[config.mk]
export PLATFORM = asap7
export DESIGN_NAME = clock_btn_cond_flat
export DESIGN_NICKNAME = d
export VERILOG_FILES = /design/src/rtl/clock_pkg.sv /design/src/rtl/clock_btn_cond_if.sv /design/src/rtl/btn_chan.sv /design/src/rtl/clock_btn_cond.sv /design/src/flat_wrapper.sv
export SDC_FILE = /design/constraint.sdc
export NUM_CORES = 1
export LEC_CHECK = 0
export BUFFER_PORTS_ARGS = -buffer_cell BUFx2_ASAP7_75t_R
export CAP_MARGIN = 20
export CORE_MARGIN = 0.5
export CORE_UTILIZATION = 57
export CORNER = BC
export CTS_BUF_LIST = BUFx4_ASAP7_75t_R
export CTS_CLUSTER_SIZE = 12
export DETAILED_ROUTE_END_ITERATION = 10
export PLACE_DENSITY = 0.79
export SLEW_MARGIN = 0
export SYNTH_ARGS = -nofsm -noshare
export SYNTH_HDL_FRONTEND = slang
export SYNTH_SLANG_ARGS = --single-unit
[constraint.sdc]
# times in ps, capacitances in fF
create_clock -name clk -period 190 [get_ports clk]
set_input_delay 28.5 -clock clk [delete_from_list [all_inputs] [get_ports clk]]
set_output_delay 28.5 -clock clk [all_outputs]
set_load 2 [all_outputs]
[src/rtl/clock_pkg.sv]
// Shared definitions for the digital clock pushbutton conditioner:
// channel indices, repeat FSM states and default timing parameters.
package clock_pkg;

   localparam int BTN_STRTSTP    = 0;
   localparam int BTN_SET_TIME   = 1;
   localparam int BTN_STOP_WATCH = 2;
   localparam int BTN_SET_ALARM  = 3;

   localparam int DEF_DB_CYCLES  = 20;
   localparam int DEF_RPT_DELAY  = 500;
   localparam int DEF_RPT_PERIOD = 100;

   typedef enum logic [1:0] {
      IDLE   = 2'd0,
      DELAY  = 2'd1,
      REPEAT = 2'd2
   } rpt_state_t;

   function automatic int max_int(input int a, input int b);
      return (a > b) ? a : b;
   endfunction

   // Counter width for a terminal count of n-1, never narrower than one bit.
   function automatic int cnt_width(input int n);
      return (n > 2) ? $clog2(n) : 1;
   endfunction

endpackage

[src/rtl/clock_btn_cond_if.sv]
// Button bundle between the board pins / control FSM and the conditioner.
interface clock_btn_cond_if #(
   parameter int NUM_BTN = 4
);
   logic [NUM_BTN-1:0] btn_raw;
   logic [NUM_BTN-1:0] btn_lvl;
   logic [NUM_BTN-1:0] btn_press;
   logic [NUM_BTN-1:0] btn_rpt;

   modport master (
      output btn_raw,
      input  btn_lvl,
      input  btn_press,
      input  btn_rpt
   );

   modport slave (
      input  btn_raw,
      output btn_lvl,
      output btn_press,
      output btn_rpt
   );
endinterface

[src/rtl/btn_chan.sv]
// One pushbutton channel: 2-flop synchronizer, debounce counter,
// press edge detect and IDLE/DELAY/REPEAT auto-repeat FSM.
module btn_chan
   import clock_pkg::*;
#(
   parameter int DB_CYCLES  = DEF_DB_CYCLES,
   parameter int RPT_DELAY  = DEF_RPT_DELAY,
   parameter int RPT_PERIOD = DEF_RPT_PERIOD
) (
   input  logic clk,
   input  logic rst,
   input  logic btn_raw,
   output logic btn_lvl,
   output logic btn_press,
   output logic btn_rpt
);

   localparam int CNT_W  = cnt_width(DB_CYCLES);
   localparam int RCNT_W = cnt_width(max_int(RPT_DELAY, RPT_PERIOD));

   localparam logic [CNT_W-1:0]  DB_LAST     = CNT_W'(DB_CYCLES - 1);
   localparam logic [RCNT_W-1:0] DELAY_LAST  = RCNT_W'(RPT_DELAY - 1);
   localparam logic [RCNT_W-1:0] PERIOD_LAST = RCNT_W'(RPT_PERIOD - 1);

   logic              s1_reg, s2_reg;
   logic [CNT_W-1:0]  cnt_reg, cnt_next;
   logic              lvl_reg, lvl_next;
   logic              press_reg, press_next;
   logic              rpt_reg, rpt_next;
   rpt_state_t        state_reg, state_next;
   logic [RCNT_W-1:0] rcnt_reg, rcnt_next;

   logic pressed;
   logic rise;
   logic fall;

   // Debounce: the level only moves after DB_CYCLES consecutive samples that
   // disagree with it; any agreeing sample restarts the count.
   always_comb begin
      pressed  = ~s2_reg;
      cnt_next = '0;
      lvl_next = lvl_reg;
      if (pressed != lvl_reg) begin
         if (cnt_reg == DB_LAST) begin
            lvl_next = ~lvl_reg;
         end else begin
            cnt_next = cnt_reg + 1'b1;
         end
      end
      rise       = lvl_next & ~lvl_reg;
      fall       = ~lvl_next & lvl_reg;
      press_next = rise;
   end

   // Repeat FSM works off the next-level edges so its pulse lines up with
   // the registered press pulse.
   always_comb begin
      state_next = state_reg;
      rcnt_next  = rcnt_reg;
      rpt_next   = 1'b0;
      unique case (state_reg)
         IDLE: begin
            if (rise) begin
               state_next = DELAY;
               rcnt_next  = '0;
               rpt_next   = 1'b1;
            end
         end
         DELAY: begin
            if (fall) begin
               state_next = IDLE;
               rcnt_next  = '0;
            end else if (rcnt_reg == DELAY_LAST) begin
               state_next = REPEAT;
               rcnt_next  = '0;
               rpt_next   = 1'b1;
            end else begin
               rcnt_next = rcnt_reg + 1'b1;
            end
         end
         REPEAT: begin
            if (fall) begin
               state_next = IDLE;
               rcnt_next  = '0;
            end else if (rcnt_reg == PERIOD_LAST) begin
               rcnt_next = '0;
               rpt_next  = 1'b1;
            end else begin
               rcnt_next = rcnt_reg + 1'b1;
            end
         end
         default: begin
            state_next = IDLE;
            rcnt_next  = '0;
         end
      endcase
   end

   always_ff @(posedge clk) begin
      if (rst) begin
         s1_reg    <= 1'b1;
         s2_reg    <= 1'b1;
         cnt_reg   <= '0;
         lvl_reg   <= 1'b0;
         press_reg <= 1'b0;
         rpt_reg   <= 1'b0;
         state_reg <= IDLE;
         rcnt_reg  <= '0;
      end else begin
         s1_reg    <= btn_raw;
         s2_reg    <= s1_reg;
         cnt_reg   <= cnt_next;
         lvl_reg   <= lvl_next;
         press_reg <= press_next;
         rpt_reg   <= rpt_next;
         state_reg <= state_next;
         rcnt_reg  <= rcnt_next;
      end
   end

   assign btn_lvl   = lvl_reg;
   assign btn_press = press_reg;
   assign btn_rpt   = rpt_reg;

endmodule

[src/rtl/clock_btn_cond.sv]
// Pushbutton conditioner for the clock control FSM: NUM_BTN independent
// debounced channels with press and auto-repeat pulses.
module clock_btn_cond
   import clock_pkg::*;
#(
   parameter int NUM_BTN    = BTN_SET_ALARM + 1,
   parameter int DB_CYCLES  = DEF_DB_CYCLES,
   parameter int RPT_DELAY  = DEF_RPT_DELAY,
   parameter int RPT_PERIOD = DEF_RPT_PERIOD
) (
   input  logic            clk,
   input  logic            rst,
   clock_btn_cond_if.slave bus
);

   genvar gi;
   generate
      for (gi = 0; gi < NUM_BTN; gi++) begin : g_chan
         btn_chan #(
            .DB_CYCLES  (DB_CYCLES),
            .RPT_DELAY  (RPT_DELAY),
            .RPT_PERIOD (RPT_PERIOD)
         ) u_chan (
            .clk       (clk),
            .rst       (rst),
            .btn_raw   (bus.btn_raw[gi]),
            .btn_lvl   (bus.btn_lvl[gi]),
            .btn_press (bus.btn_press[gi]),
            .btn_rpt   (bus.btn_rpt[gi])
         );
      end
   endgenerate

endmodule

[src/flat_wrapper.sv]
// flat-port wrapper written by rule: the top's interface ports become plain ports
module clock_btn_cond_flat import clock_pkg::*;
#(
   parameter int NUM_BTN    = BTN_SET_ALARM + 1,
   parameter int DB_CYCLES  = DEF_DB_CYCLES,
   parameter int RPT_DELAY  = DEF_RPT_DELAY,
   parameter int RPT_PERIOD = DEF_RPT_PERIOD
)
  (clk, rst, bus_btn_raw, bus_btn_lvl, bus_btn_press, bus_btn_rpt);
  clock_btn_cond_if #(.NUM_BTN(NUM_BTN)) bus_i ();
  input  logic clk;
  input  logic rst;
  input wire logic [$bits(bus_i.btn_raw)-1:0] bus_btn_raw;
  output wire logic [$bits(bus_i.btn_lvl)-1:0] bus_btn_lvl;
  output wire logic [$bits(bus_i.btn_press)-1:0] bus_btn_press;
  output wire logic [$bits(bus_i.btn_rpt)-1:0] bus_btn_rpt;
  assign bus_i.btn_raw = bus_btn_raw;
  assign bus_btn_lvl = bus_i.btn_lvl;
  assign bus_btn_press = bus_i.btn_press;
  assign bus_btn_rpt = bus_i.btn_rpt;
  clock_btn_cond #(.NUM_BTN(NUM_BTN), .DB_CYCLES(DB_CYCLES), .RPT_DELAY(RPT_DELAY), .RPT_PERIOD(RPT_PERIOD)) u_core (.clk(clk), .rst(rst), .bus(bus_i));
endmodule
Yosys cells after proc, flatten, opt, wreduce, memory -nomap -nowiden

Index checks and enable logic that the tools add are counted.

$add $sub $neg: 8
Reduce and logical (&&, ||, !) cells: 12
Bitwise logic cells: 24
Multiplexer cells: 76
Equal/unequal tests: 36

Operator list:

| cell                                           | number |
|---|---|
| 2-to-1 mux 9 bit                               | 20 |
| case mux 9 bit (3 select lines)                | 4 |
| adder 9 x 1 -> 9 bit (second input constant)   | 4 |
| == test 9 x 7 -> 1 bit (second input constant) | 4 |
| == test 9 bit (second input constant)          | 4 |
| 2-to-1 mux 2 bit                               | 16 |
| 2-to-1 mux 1 bit                               | 28 |
| case mux 2 bit (3 select lines)                | 4 |
| adder 5 x 1 -> 5 bit (second input constant)   | 4 |
| == test 5 bit (second input constant)          | 4 |
| != test 2 bit (second input constant)          | 8 |
| inverter 1 bit                                 | 16 |
| != test 3 bit (second input constant)          | 4 |
| case mux 1 bit (3 select lines)                | 4 |
| AND reduction 3 bit                            | 4 |
| OR reduction 3 bit                             | 4 |
| AND 1 bit                                      | 8 |
| == test 2 x 1 -> 1 bit (second input constant) | 4 |
| == test 2 bit (second input constant)          | 4 |
| zero test 2 bit                                | 4 |
| != test 1 bit                                  | 4 |

Output and inout port bits: 12
Word-level logic and storage cells: 188
Flip-flop bits (word level): 84
Bits of input ports: 6

Depth between registers and ports, before layout

Gate-level depths: netlist of run 1.

Depth after elaboration: 7
Gate-level depth with buffers: 7

Modules after synthesis

A second synthesis of run 1 with hierarchy kept.

Cells, all modules: 469
Area total of the unflattened synthesis: 61.980 um^2

By module, submodules not included:

| module                                  | instances | area each (um^2) | cells each |
|---|---|---|---|
| btn_chan at u_core.g_chan[0].u_chan ... | 3         | 15.674           | 118 |
| btn_chan at u_core.g_chan[3].u_chan     | 1         | 14.959           | 115 |

Worst setup path after synthesis of run 1

No wires, ideal clock.

Kind: flip-flop to flip-flop
Start point: register u_core.g_chan[1].u_chan.rcnt_reg[5]
End point: register u_core.g_chan[1].u_chan.rcnt_reg[1]
Cell stages (with the launch flop): 7
Arrival: 184.9 ps
Setup time: 10.1 ps
Path buffers: 1
Data required time: 179.9 ps
Path slack: -5.0 ps
Cell sequence: DFFHQNx1 > OR3x1 > OR5x1 > AND3x1 > OA211x2 > BUFx6f > OA211x2

Word-level cells in the longest chain between the ends: 4
Elaborated cells on any way between the ends: 7
Classes of those cells: eq/ne: 2; mux: 5

RTL lines:

| what                                                    | RTL line                       | RTL |
|---|---|---|
| from (decl)                                             | btn_chan.sv:31                 | `logic [RCNT_W-1:0] rcnt_reg, rcnt_next;` |
| from (signal assigned)                                  | btn_chan.sv:117                | `rcnt_reg <= rcnt_next;` |
| == test 9 x 7 -> 1 bit or == test 9 bit (tied branches) | btn_chan.sv:85, btn_chan.sv:73 |  |
| 2-to-1 mux 9 bit (on tied branches)                     | btn_chan.sv:85, btn_chan.sv:73 |  |
| 2-to-1 mux 9 bit (on tied branches)                     | btn_chan.sv:82, btn_chan.sv:70 |  |
| case mux 9 bit (3 select lines) (*)                     | btn_chan.sv:61                 | `unique case (state_reg)` |

Mark *: on every way between the ends. The rest lies on a longest branch, timed or not.
A chain may end at the register's enable or synchronous reset.

Worst setup path after layout of run 1

Start point: register u_core.g_chan[0].u_chan.rcnt_reg[6]
End point: register u_core.g_chan[0].u_chan.rcnt_reg[3]

Word-level cells in the longest chain between the ends: 4
Elaborated cells on any way between the ends: 7
Classes of those cells: eq/ne: 2; mux: 5

RTL lines:

| what                                                    | RTL line |
|---|---|
| from (decl)                                             | btn_chan.sv:31 |
| from (signal assigned)                                  | btn_chan.sv:117 |
| == test 9 x 7 -> 1 bit or == test 9 bit (tied branches) | btn_chan.sv:85, btn_chan.sv:73 |
| 2-to-1 mux 9 bit (on tied branches)                     | btn_chan.sv:85, btn_chan.sv:73 |
| 2-to-1 mux 9 bit (on tied branches)                     | btn_chan.sv:82, btn_chan.sv:70 |
| case mux 9 bit (3 select lines) (*)                     | btn_chan.sv:61 |

Marked as above.

==> results of run 1 <==
==> area by class of cell <==
cell class / instances / area (um2)
flip-flops and latches: 84 / 24.5
clock buffers: 10 / 1.02
fillers: 515 / 32.3
well taps: 74 / 2.16
repair buffers: 89 / 7.65
multi-input cells: 304 / 32.0
inverters: 45 / 1.97
clock inverters: 6 / 0.394
==> metal layers <==
metal | up-vias | track usage | routed length [um]
M7 | - | 0 | 0
M6 | 0 | 0 | 0
M5 | 0 | 0.0328 | 19
M4 | 17 | 0.0178 | 52
M3 | 137 | 0.191 | 454
M2 | 2226 | 0.222 | 378
M1 | 1727 | - | -
==> power by group <==
group          switching [mW]  internal [mW]
registers             0.00265          0.666
clock network           0.231          0.139
logic                  0.0174         0.0176
==> stage by stage <==
stage	TNS (ps)	std cells	total power, mW
after floorplan	-8.57	457	0.718
after global placement	0	592	0.727
after detailed placement	0	592	0.728
after CTS	0	612	1.08
after global routing	0	612	1.10
final	0	612	1.07
==> critical path, cell delays in order (launching register included) <==
cell	delay (ps)
DFFHQNx1_ASAP7_75t_R	48
OR2x2_ASAP7_75t_R	23
OR5x1_ASAP7_75t_R	35
AO22x2_ASAP7_75t_R	22
AO22x2_ASAP7_75t_R	25
OA211x2_ASAP7_75t_R	28
==> timing repair <==
action / CTS / global route
endpoints found under the hold margin: 4 / 0
hold buffers: 4 / 0
endpoints found under the setup margin: 0 / 0
==> path summary, 6_finish.rpt <==
kind                                    endpoint  cells after the start                           startpoint
max          u_core.g_chan[0].u_chan.rcnt_reg[3]                      5  u_core.g_chan[0].u_chan.rcnt_reg[6]
min               u_core.g_chan[1].u_chan.s1_reg                      3                       bus_btn_raw[1]
max reg2reg  u_core.g_chan[0].u_chan.rcnt_reg[3]                      5  u_core.g_chan[0].u_chan.rcnt_reg[6]
min reg2reg       u_core.g_chan[2].u_chan.s2_reg                      1       u_core.g_chan[2].u_chan.s1_reg
==> cell usage after synthesis (all sizes together) <==
| library cell | number | area share |
|---|---|---|
| OR4 | 15 | 0.025 |
| XNOR2 | 6 | 0.016 |
| AOI221 | 1 | 0.0034 |
| OA31 | 2 | 0.0073 |
| OA211 | 21 | 0.041 |
| INV | 45 | 0.033 |
| AOI211 | 3 | 0.0087 |
| OR5 | 11 | 0.021 |
| AO32 | 1 | 0.0019 |
| NAND2 | 33 | 0.048 |
| BUF | 24 | 0.031 |
| OR3 | 26 | 0.038 |
| XOR2 | 12 | 0.032 |
| AOI21 | 2 | 0.0039 |
| AO22 | 2 | 0.0046 |
| NOR2 | 13 | 0.019 |
| NOR3 | 3 | 0.0080 |
| AO21 | 18 | 0.026 |
| AO31 | 4 | 0.015 |
| AND5 | 3 | 0.0058 |
| OA21 | 12 | 0.020 |
| AND2 | 36 | 0.053 |
| AO211 | 1 | 0.0039 |
| OR2 | 24 | 0.035 |
| AND4 | 8 | 0.014 |
| AND3 | 27 | 0.039 |
| DFFHQN | 84 | 0.41 |
| AO221 | 1 | 0.0024 |
| OAI21 | 19 | 0.037 |
==> cell families (layout without fill, tap and decap cells) <==
logic type,count (synthesis),count (layout),synth area share
buffers and inverters,69,150,0.0637
and+or+nand+nor,199,199,0.306
AOI/OAI and AO/OA,87,87,0.176
xor gates and xnor gates,18,18,0.0479
DFF,84,84,0.407
==> impl_summary.log, run 1 <==
INFO  metric run_status = completed
INFO  metric netlist_area = 60.2 um2
INFO  metric core.rowCount = 37
INFO  metric layout.cell_area.non_filler = 69.7 um2
INFO  metric synth_warnings = 1
INFO  metric post_drt_wl_per_cell = 1.48 um
INFO  metric skew = 3.52 ps
INFO  metric drt_first_iter_violations = 80
INFO  metric grt_first_pass_wirelength = 1600 um
INFO  metric grt.overflow.total = 0
INFO  metric timing.final.ws_setup = roughly 7.5 ps
INFO  metric floorplan.initialDensity = 0.591
INFO  metric post_synth.cell_area_avg = 0.132 um2
INFO  metric rsz0062_at_grt = no
INFO  metric synth.net_count = 463
INFO  metric cap_violations = 0
INFO  metric worst_slew_pin_slew = 46.4 ps
INFO  metric ctsResizeCount = 0
INFO  metric drt_pre_antenna_iters = 4
INFO  metric drv_slew = 0
INFO  metric cts.sink_count = 84
INFO  metric antenna_nets_post_route = 0
INFO  metric min_period = 183 ps
INFO  metric clk_transition_reported_paths = 20 ps
INFO  metric timing.fmax = 5.48 GHz
INFO  metric grt_usage = 0.0951
INFO  metric timing.final.hold_violations = 0
INFO  metric design.portCount = 18
INFO  metric worst_skew_pair.late_latency = 48 ps
INFO  metric timing.setup.critical_path_class = reg2reg
INFO  metric power_density = 15400 nW/um2
INFO  metric route.detailed.drc = 0
INFO  metric post_drt_via_cell_ratio = 6.71
INFO  metric die_area = around 130 um2
INFO  metric timing.final.crit_share = 0.961
INFO  metric detailedPlace.worstSlack = 4.81 ps
INFO  metric peakVddDrop = 6650 uV
INFO  metric port-buffer-count = 17
INFO  metric cts.root.buffer_cell = BUFx4_ASAP7_75t_R
INFO  metric leakage = 49.7 nW
INFO  metric gpl.final_weighted_congestion = 0.540
INFO  metric placed_area = 68.0 um2
INFO  metric die_h = about 11 um
INFO  metric die_width = 11.3 um
INFO  metric largest_reg_flops = 36
INFO  metric clock_tree.htree_level_count = 3
INFO  metric core = 102 um2
INFO  metric ys_seq_elements = 84
INFO  metric hpwlAfterDp = about 700 um
INFO  metric numCtsBuffers = 9
INFO  metric most_common_library_cell_in_the_layout_ignoring_fill_and_taps = DFFHQNx1_ASAP7_75t_R
INFO  metric detailroute.via_count = between 4000 and 5000
INFO  metric critPathArrivalTime = approximately 230 ps
INFO  metric worst_slew_margin_rel = 0.855
INFO  metric most-common-layout-cells = DFFHQNx1_ASAP7_75t_R, BUFx3_ASAP7_75t_R, INVx1_ASAP7_75t_R
INFO  metric grt_start_max_net_pins = 16
INFO  metric first_global_vias = 3896
INFO  metric syn-instance-count = 457
INFO  metric ys_seq_area_frac = 0.407
INFO  metric setup_viol_count_final = 0
INFO  metric areaGrowthSynthToFinish = 15.7%
INFO  metric synthDistinctLibCells = 33
INFO  metric critical_path_required = 236 ps
INFO  metric routed_wl = 905 um
INFO  metric worstHoldPathType = in2reg
INFO  metric max-clock-path-buffers = 2
INFO  metric tritoncts_clock_tree = done
INFO  metric finish.net_count = 539
INFO  metric final_util = 0.683
INFO  metric whs = 3.93 ps
INFO  metric antenna-diode-count = 0
INFO  metric post_cts_setup_buffer_count = 0
INFO  metric end_kind = flop
INFO  metric post_route_cells_drive_above_1_share = 0.420
INFO  metric timing.critical_path.fanout_max = 7
INFO  metric rrSetupSlack = around 7.5 ps
INFO  metric critical_path.startpoint_type = flop
Power figures use the tool's default switching activity.
==> run 2, diff against run 1 <==
--- a/config.mk
+++ b/config.mk
@@ -14,6 +14,7 @@
 export CTS_CLUSTER_SIZE = 12
 export DETAILED_ROUTE_END_ITERATION = 10
 export PLACE_DENSITY = 0.79
+export SETUP_SLACK_MARGIN = 20.0
 export SLEW_MARGIN = 0
 export SYNTH_ARGS = -nofsm -noshare
 export SYNTH_HDL_FRONTEND = slang
==> run 2 against run 1 <==
  * Design area increased by 6.1%
  * Critical path type unchanged
  * Highest routed layer unchanged
  * Die area is the same
  * Sequential share of layout area down 2.0 points
==> impl_summary.log, run 2 (synthesis gave the netlist of run 1 again) <==
INFO  metric first_global_vias = 4205 (+7.9%)
INFO  metric post_drt_via_cell_ratio = 6.73 (+0.34%)
INFO  metric clock_tree.htree_level_count = 3 (unchanged)
INFO  metric cts.sink_count = 84 (unchanged)
INFO  metric critPathArrivalTime = 219 ps (-10 ps)
INFO  metric skew = 3.12 ps (-0.397 ps)
INFO  metric route.detailed.drc = 0 (unchanged)
INFO  metric core = 102 um2 (unchanged)
INFO  metric post_drt_wl_per_cell = 1.61 um (+9.0%)
INFO  metric port-buffer-count = 17 (unchanged)
INFO  metric critical_path.n_buffers_inverters = 0 (unchanged)
INFO  metric clk_transition_reported_paths = 19 ps (about the same)
INFO  metric worstHoldPathType = in2reg
INFO  metric crit_family = simple AND/OR/NAND/NOR gates
INFO  metric cap_violations = 0 (unchanged)
INFO  metric crit_chain = OR4x1 -> OR5x1 -> AO21x1 -> XOR2x2 -> OA21x2
INFO  metric die_width = 11.3 um (unchanged)
INFO  metric tritoncts_clock_tree = done
INFO  metric worst_slew_pin_slew = 76.2 ps (+29.8 ps)
INFO  metric end_kind = flop
INFO  metric drv_slew = 0 (unchanged)
INFO  metric run_status = completed
INFO  metric max-clock-path-buffers = 2 (unchanged)
INFO  metric areaGrowthSynthToFinish = 22.8%
INFO  metric die_h = 11.3 um (unchanged)
INFO  metric grt.overflow.total = 0 (unchanged)
INFO  metric design.portCount = 18 (unchanged)
INFO  metric grt_usage = 0.106 (+0.0113)
INFO  metric routed_wl = 1050 um (+16%)
INFO  metric core.rowCount = 37 (unchanged)
INFO  metric worst_slew_margin_rel = 0.762 (-0.0931)
INFO  metric detailroute.via_count = 4377 (+6.6%)
INFO  metric timing.final.crit_share = 0.934 (-0.0270)
INFO  metric finish.net_count = 578 (+7.2%)
INFO  metric min_period = 177 ps (-5.14 ps)
INFO  metric antenna-diode-count = 0 (unchanged)
INFO  metric critical_path_required = 231 ps (-5 ps)
INFO  metric whs = 4.87 ps (+0.935 ps)
INFO  metric most_common_library_cell_in_the_layout_ignoring_fill_and_taps = BUFx3_ASAP7_75t_R
INFO  metric numCtsBuffers = 9 (unchanged)
INFO  metric hpwlAfterDp = 705 um (+1.4%)
INFO  metric most-common-layout-cells = BUFx3_ASAP7_75t_R, DFFHQNx1_ASAP7_75t_R, INVx1_ASAP7_75t_R
INFO  metric antenna_nets_post_route = 0 (unchanged)
INFO  metric grt_start_max_net_pins = 16 (unchanged)
INFO  metric largest_reg_flops = 36 (unchanged)
INFO  metric peakVddDrop = 7030 uV (+5.7%)
INFO  metric leakage = 56.7 nW (+14%)
INFO  metric critical_path.startpoint_type = flop
INFO  metric gpl.final_weighted_congestion = 0.538 (-0.37%)
INFO  metric drt_first_iter_violations = 71 (-11%)
INFO  metric timing.setup.critical_path_class = reg2reg
INFO  metric post_route_cells_drive_above_1_share = 0.486 (+0.0660)
INFO  metric grt_first_pass_wirelength = 1760 um (+10%)
INFO  metric timing.fmax = 5.64 GHz (+2.9%)
INFO  metric floorplan.initialDensity = 0.591 (unchanged)
INFO  metric worst_skew_pair.late_latency = 47 ps (about the same)
INFO  metric setup_viol_count_final = 0 (unchanged)
INFO  metric critical-path-slowest-cell = DFFHQNx1_ASAP7_75t_R
INFO  metric critical_path.max_stage_delay = 47 ps (about the same)
INFO  metric cts.root.buffer_cell = BUFx4_ASAP7_75t_R
INFO  metric power_density = 14600 nW/um2 (-5.3%)
INFO  metric timing.final.hold_violations = 0 (unchanged)
INFO  metric die_area = 127 um2 (unchanged)
INFO  metric post-layout-total-power = 1.08 mW (+0.51%)
INFO  metric rsz0062_at_grt = yes
INFO  metric timing.critical_path.fanout_max = 5 (-2)
INFO  metric drt_pre_antenna_iters = 3 (-1)
## run 2: cell count changes in the layout (fill, tap and decap cells not counted), sizes merged
cell	delta
BUF	+37
INV	-2
AO211	+1
OA211	+1
OA31	+1
## run 2: cell type report
cell class / count / area (um2)
Inverter: 45 / 2.03
Multi-Input combinational cell: 307 / 32.8
Clock buffer: 11 / 1.12
Tap cell: 74 / 2.16
Clock inverter: 4 / 0.248
Fill cell: 482 / 28.0
Sequential cell: 84 / 24.5
Timing Repair Buffer: 125 / 11.0
## run 2: what timing repair did
item,in CTS,in global routing
pin swaps,39,32
endpoints found under the hold margin,4,0
endpoints found under the setup margin,36,39
gates cloned,3,0
hold buffers,4,0
gates resized for setup,9,9
setup buffers,25,17
## run 2: final timing paths
check | to | depth (start not counted) | from | slack [ps]
max | u_core.g_chan[1].u_chan.rcnt_reg[8] | 5 | u_core.g_chan[1].u_chan.rcnt_reg[0] | 13
min | u_core.g_chan[0].u_chan.s1_reg | 3 | bus_btn_raw[0] | 5
max reg2reg | u_core.g_chan[1].u_chan.rcnt_reg[8] | 5 | u_core.g_chan[1].u_chan.rcnt_reg[0] | 13
min reg2reg | u_core.g_chan[1].u_chan.s2_reg | 1 | u_core.g_chan[1].u_chan.s1_reg | 28
## run 2: tightest hold or removal path, delay by kind of cell
kind                   cells  cell delay [ps]
buffers and inverters      2               22
AND/OR/NAND/NOR            1               15
## run 2: routing by layer
layer | GRT usage | vias to the layer above | routed length, um
M1 | - | 1813 | -
M2 | 0.231 | 2366 | 406
M3 | 0.230 | 172 | 555
M4 | 0.0204 | 26 | 65
M5 | 0.0328 | 0 | 20
M6 | 0 | 0 | 0
M7 | 0 | - | 0
## run 2: stage by stage
step	utilization	setup WS [ps]	setup TNS, ps	instances	area (um2)
after CTS	0.709	11.2	0	633	72.2
final	0.725	12.6	0	650	73.9
after detailed placement	0.662	2.68	0	586	67.4
after floorplan	-	-1.83	-7.93	457	60.5
after global routing	0.725	9.35	0	650	73.9
after global placement	0.662	5.43	0	586	67.4
## run 2: power breakdown
group          total, mW  switching [mW]  internal [mW]
Combinational     0.0392          0.0194         0.0197
Sequential         0.668         0.00243          0.666
Clock              0.371           0.225          0.146
Total               1.08           0.247          0.831
==> run 3, diff against run 2 <==
--- a/config.mk
+++ b/config.mk
@@ -8,12 +8,11 @@
 export BUFFER_PORTS_ARGS = -buffer_cell BUFx2_ASAP7_75t_R
 export CAP_MARGIN = 20
 export CORE_MARGIN = 0.5
-export CORE_UTILIZATION = 57
+export CORE_UTILIZATION = 35
 export CORNER = BC
 export CTS_BUF_LIST = BUFx4_ASAP7_75t_R
 export CTS_CLUSTER_SIZE = 12
 export DETAILED_ROUTE_END_ITERATION = 10
-export PLACE_DENSITY = 0.79
 export SETUP_SLACK_MARGIN = 20.0
 export SLEW_MARGIN = 0
 export SYNTH_ARGS = -nofsm -noshare
==> run 3 against run 2 <==
  * Non-clock buffer count grew 4
  * Routed wire length grew 1.0%
  * Design area grew 1.5%
  * Sequential power is essentially flat
  * Clock skew grew 0.26 ps
  * Via count shrank 0.66%
  * Critical path depth is the same
  * First-iteration DRC count grew 25%
  * Clock power grew 7.0%
  * Register-to-register slack is essentially flat
  * Flip-flop and latch count is the same
  * Fmax is essentially flat
==> impl_summary.log, run 3 (synthesis gave the netlist of run 1 again) <==
INFO  metric run_status = completed
INFO  metric die_width = 14.1 um (+25%)
INFO  metric floorplan.initialDensity = 0.356 (-0.235)
INFO  metric post_drt_via_cell_ratio = 6.42 (-4.6%)
INFO  metric min_period = 177 ps (-0.0398 ps)
INFO  metric leakage = 57.6 nW (+1.7%)
INFO  metric post-layout-total-power = 1.10 mW (+2.2%)
INFO  metric placed_area = 68.1 um2 (+0.91%)
INFO  metric tritoncts_clock_tree = done
INFO  metric timing.final.crit_share = 0.933 (about the same)
INFO  metric port-buffer-count = 17 (unchanged)
INFO  metric grt_start_max_net_pins = 16 (unchanged)
INFO  metric critical_path_required = 231 ps (about the same)
INFO  metric hpwlAfterDp = 718 um (+1.9%)
INFO  metric skew = 3.38 ps (+0.258 ps)
INFO  metric core = 169 um2 (+66%)
INFO  metric gpl.final_weighted_congestion = 0.533 (-0.97%)
INFO  metric clk_transition_reported_paths = 21 ps (+2 ps)
INFO  metric drt_first_iter_violations = 89 (+25%)
INFO  metric worst_skew_pair.late_latency = 49 ps (about the same)
INFO  metric timing.final.hold_violations = 0 (unchanged)
INFO  metric worst_slew_margin_rel = 0.875 (+0.113)
INFO  metric grt.overflow.total = 0 (unchanged)
INFO  metric post_route_cells_drive_above_1_share = 0.496 (+0.00959)
INFO  metric timing.final.ws_setup = 12.6 ps (+0.0398 ps)
INFO  metric most-common-layout-cells = BUFx3_ASAP7_75t_R, DFFHQNx1_ASAP7_75t_R, INVx1_ASAP7_75t_R
INFO  metric drv_slew = 0 (unchanged)
INFO  metric layout.cell_area.non_filler = 75.1 um2 (+1.5%)
INFO  metric worst_hold_path.endpoint = u_core.g_chan[0].u_chan.s1_reg
INFO  metric end_kind = flop
INFO  metric cap_violations = 0 (unchanged)
INFO  metric max-clock-path-buffers = 2 (unchanged)
INFO  metric power_density = 14700 nW/um2 (+0.62%)
INFO  metric most_common_library_cell_in_the_layout_ignoring_fill_and_taps = BUFx3_ASAP7_75t_R
INFO  metric setup_viol_count_final = 0 (unchanged)
INFO  metric startpoint_of_the_most_critical_hold_path = bus_btn_raw[0]
INFO  metric detailedPlace.worstSlack = -1.02 ps (-3.71 ps)
INFO  metric finish.net_count = 582 (+0.69%)
INFO  metric antenna_nets_post_route = 0 (unchanged)
INFO  metric die_area = 199 um2 (+57%)
INFO  metric grt_usage = 0.0682 (-0.0382)
INFO  metric worst_slew_pin_slew = 39.9 ps (-36.3 ps)
INFO  metric drt_pre_antenna_iters = 4 (+1)
INFO  metric critical_path.startpoint_type = flop
INFO  metric register_area = 24.6 um2 (about the same)
INFO  metric critical_path.reg2reg.startpoint = u_core.g_chan[1].u_chan.cnt_reg[0]
INFO  metric areaGrowthSynthToFinish = 24.6%
INFO  metric antenna-diode-count = 0 (unchanged)
INFO  metric timing.fmax = 5.64 GHz (about the same)
INFO  metric critPathArrivalTime = 218 ps (about the same)
INFO  metric final.fill_count = 838 (+74%)
INFO  metric largest_reg_flops = 36 (unchanged)
INFO  metric cts.sink_count = 84 (unchanged)
INFO  metric design.portCount = 18 (unchanged)
INFO  metric cts.root.buffer_cell = BUFx4_ASAP7_75t_R
INFO  metric rsz0062_at_grt = yes
INFO  metric first_global_vias = 4131 (-1.8%)
INFO  metric die_h = 14.1 um (+25%)
INFO  metric route.detailed.drc = 0 (unchanged)
INFO  metric worstHoldPathType = in2reg
INFO  metric dpl.cell_count = 607 (+3.6%)
INFO  metric worst_hold_path.num_cells = 3 (unchanged)
INFO  metric r2r.worst_path.cells = 5 (unchanged)
INFO  metric whs = 3.20 ps (-1.67 ps)
INFO  metric timing.critical_path.fanout_max = 7 (+2)
INFO  metric numCtsBuffers = 9 (unchanged)
INFO  metric grt_first_pass_wirelength = 1770 um (+0.57%)
INFO  metric timing.setup.critical_path_class = reg2reg
INFO  metric routed_wl = 1060 um (+1.0%)
INFO  metric multiInputGateArea = 32.7 um2 (-0.31%)
INFO  metric post_drt_wl_per_cell = 1.56 um (-3.0%)
INFO  metric rrSetupSlack = 13 ps (about the same)
INFO  metric layout.cells.non_filler = 677 (+4.2%)
INFO  metric detailroute.via_count = 4348 (-0.66%)
INFO  metric r2r_end = u_core.g_chan[1].u_chan.rcnt_reg[2]
INFO  metric core.rowCount = 48 (+30%)
INFO  metric clock_tree.htree_level_count = 3 (unchanged)
INFO  metric peakVddDrop = 4560 uV (-35%)
==> run 3: cell types whose count changed in the layout (fill, tap and decap cells not counted), sizes merged <==
| cell | previous run | this run |
|---|---|---|
| BUF | 136 | 138 |
| INV | 49 | 52 |
==> run 3: per-stage QoR <==
step | utilization | TNS (ps)
floorplan | - | -7.93
global placement | 0.402 | 0
detailed placement | 0.402 | -1.02
CTS | 0.431 | 0
global route | 0.443 | 0
finish | 0.443 | 0
==> run 3: report_power, final <==
group / internal [mW] / total [mW] / switching (mW)
Sequential: 0.665 / 0.667 / 0.00241
Clock: 0.138 / 0.397 / 0.258
Combinational: 0.0188 / 0.0379 / 0.0190
==> run 3: area by class of cell <==
class,instances,area share
flip-flops and latches,84,0.327
repair buffers,129,0.152
well taps,96,0.0373
clock buffers,9,0.0122
inverters,45,0.0272
multi-input cells,307,0.436
clock inverters,7,0.00835
==> run 3: repair_timing <==
item	in CTS	in global routing
gates resized for setup	13	11
setup buffers	27	19
setup endpoints to repair	37	36
gates cloned	3	1
hold buffers	4	0
hold endpoints to repair	4	0
pin swaps	34	24
==> run 3: critical path, stage by stage, from the launching register on <==
cell	delay [ps]
DFFHQNx1_ASAP7_75t_R	40
OR2x2_ASAP7_75t_R	22
OR5x2_ASAP7_75t_R	42
AO21x2_ASAP7_75t_R	26
XOR2x2_ASAP7_75t_R	25
OA21x2_ASAP7_75t_R	15
==> run 3: worst max-delay path by stage <==
stage	from	endpoint	slack (ps)
floorplan	u_core.g_chan[1].u_chan.rcnt_reg[5]	u_core.g_chan[1].u_chan.rcnt_reg[1]	-2
global placement	u_core.g_chan[1].u_chan.cnt_reg[1]	u_core.g_chan[1].u_chan.rcnt_reg[2]	4
detailed placement	u_core.g_chan[1].u_chan.cnt_reg[1]	u_core.g_chan[1].u_chan.rcnt_reg[2]	-1
CTS	u_core.g_chan[1].u_chan.cnt_reg[1]	u_core.g_chan[1].u_chan.rcnt_reg[2]	12
global route	u_core.g_chan[1].u_chan.cnt_reg[1]	u_core.g_chan[1].u_chan.rcnt_reg[2]	8
finish	u_core.g_chan[1].u_chan.cnt_reg[0]	u_core.g_chan[1].u_chan.rcnt_reg[2]	13
==> run 3: layer usage <==
layer	GRT usage	wire (um)
M6	0	0
M5	0.0154	16
M4	0.0215	61
M7	0	0
M2	0.151	426
M3	0.142	554
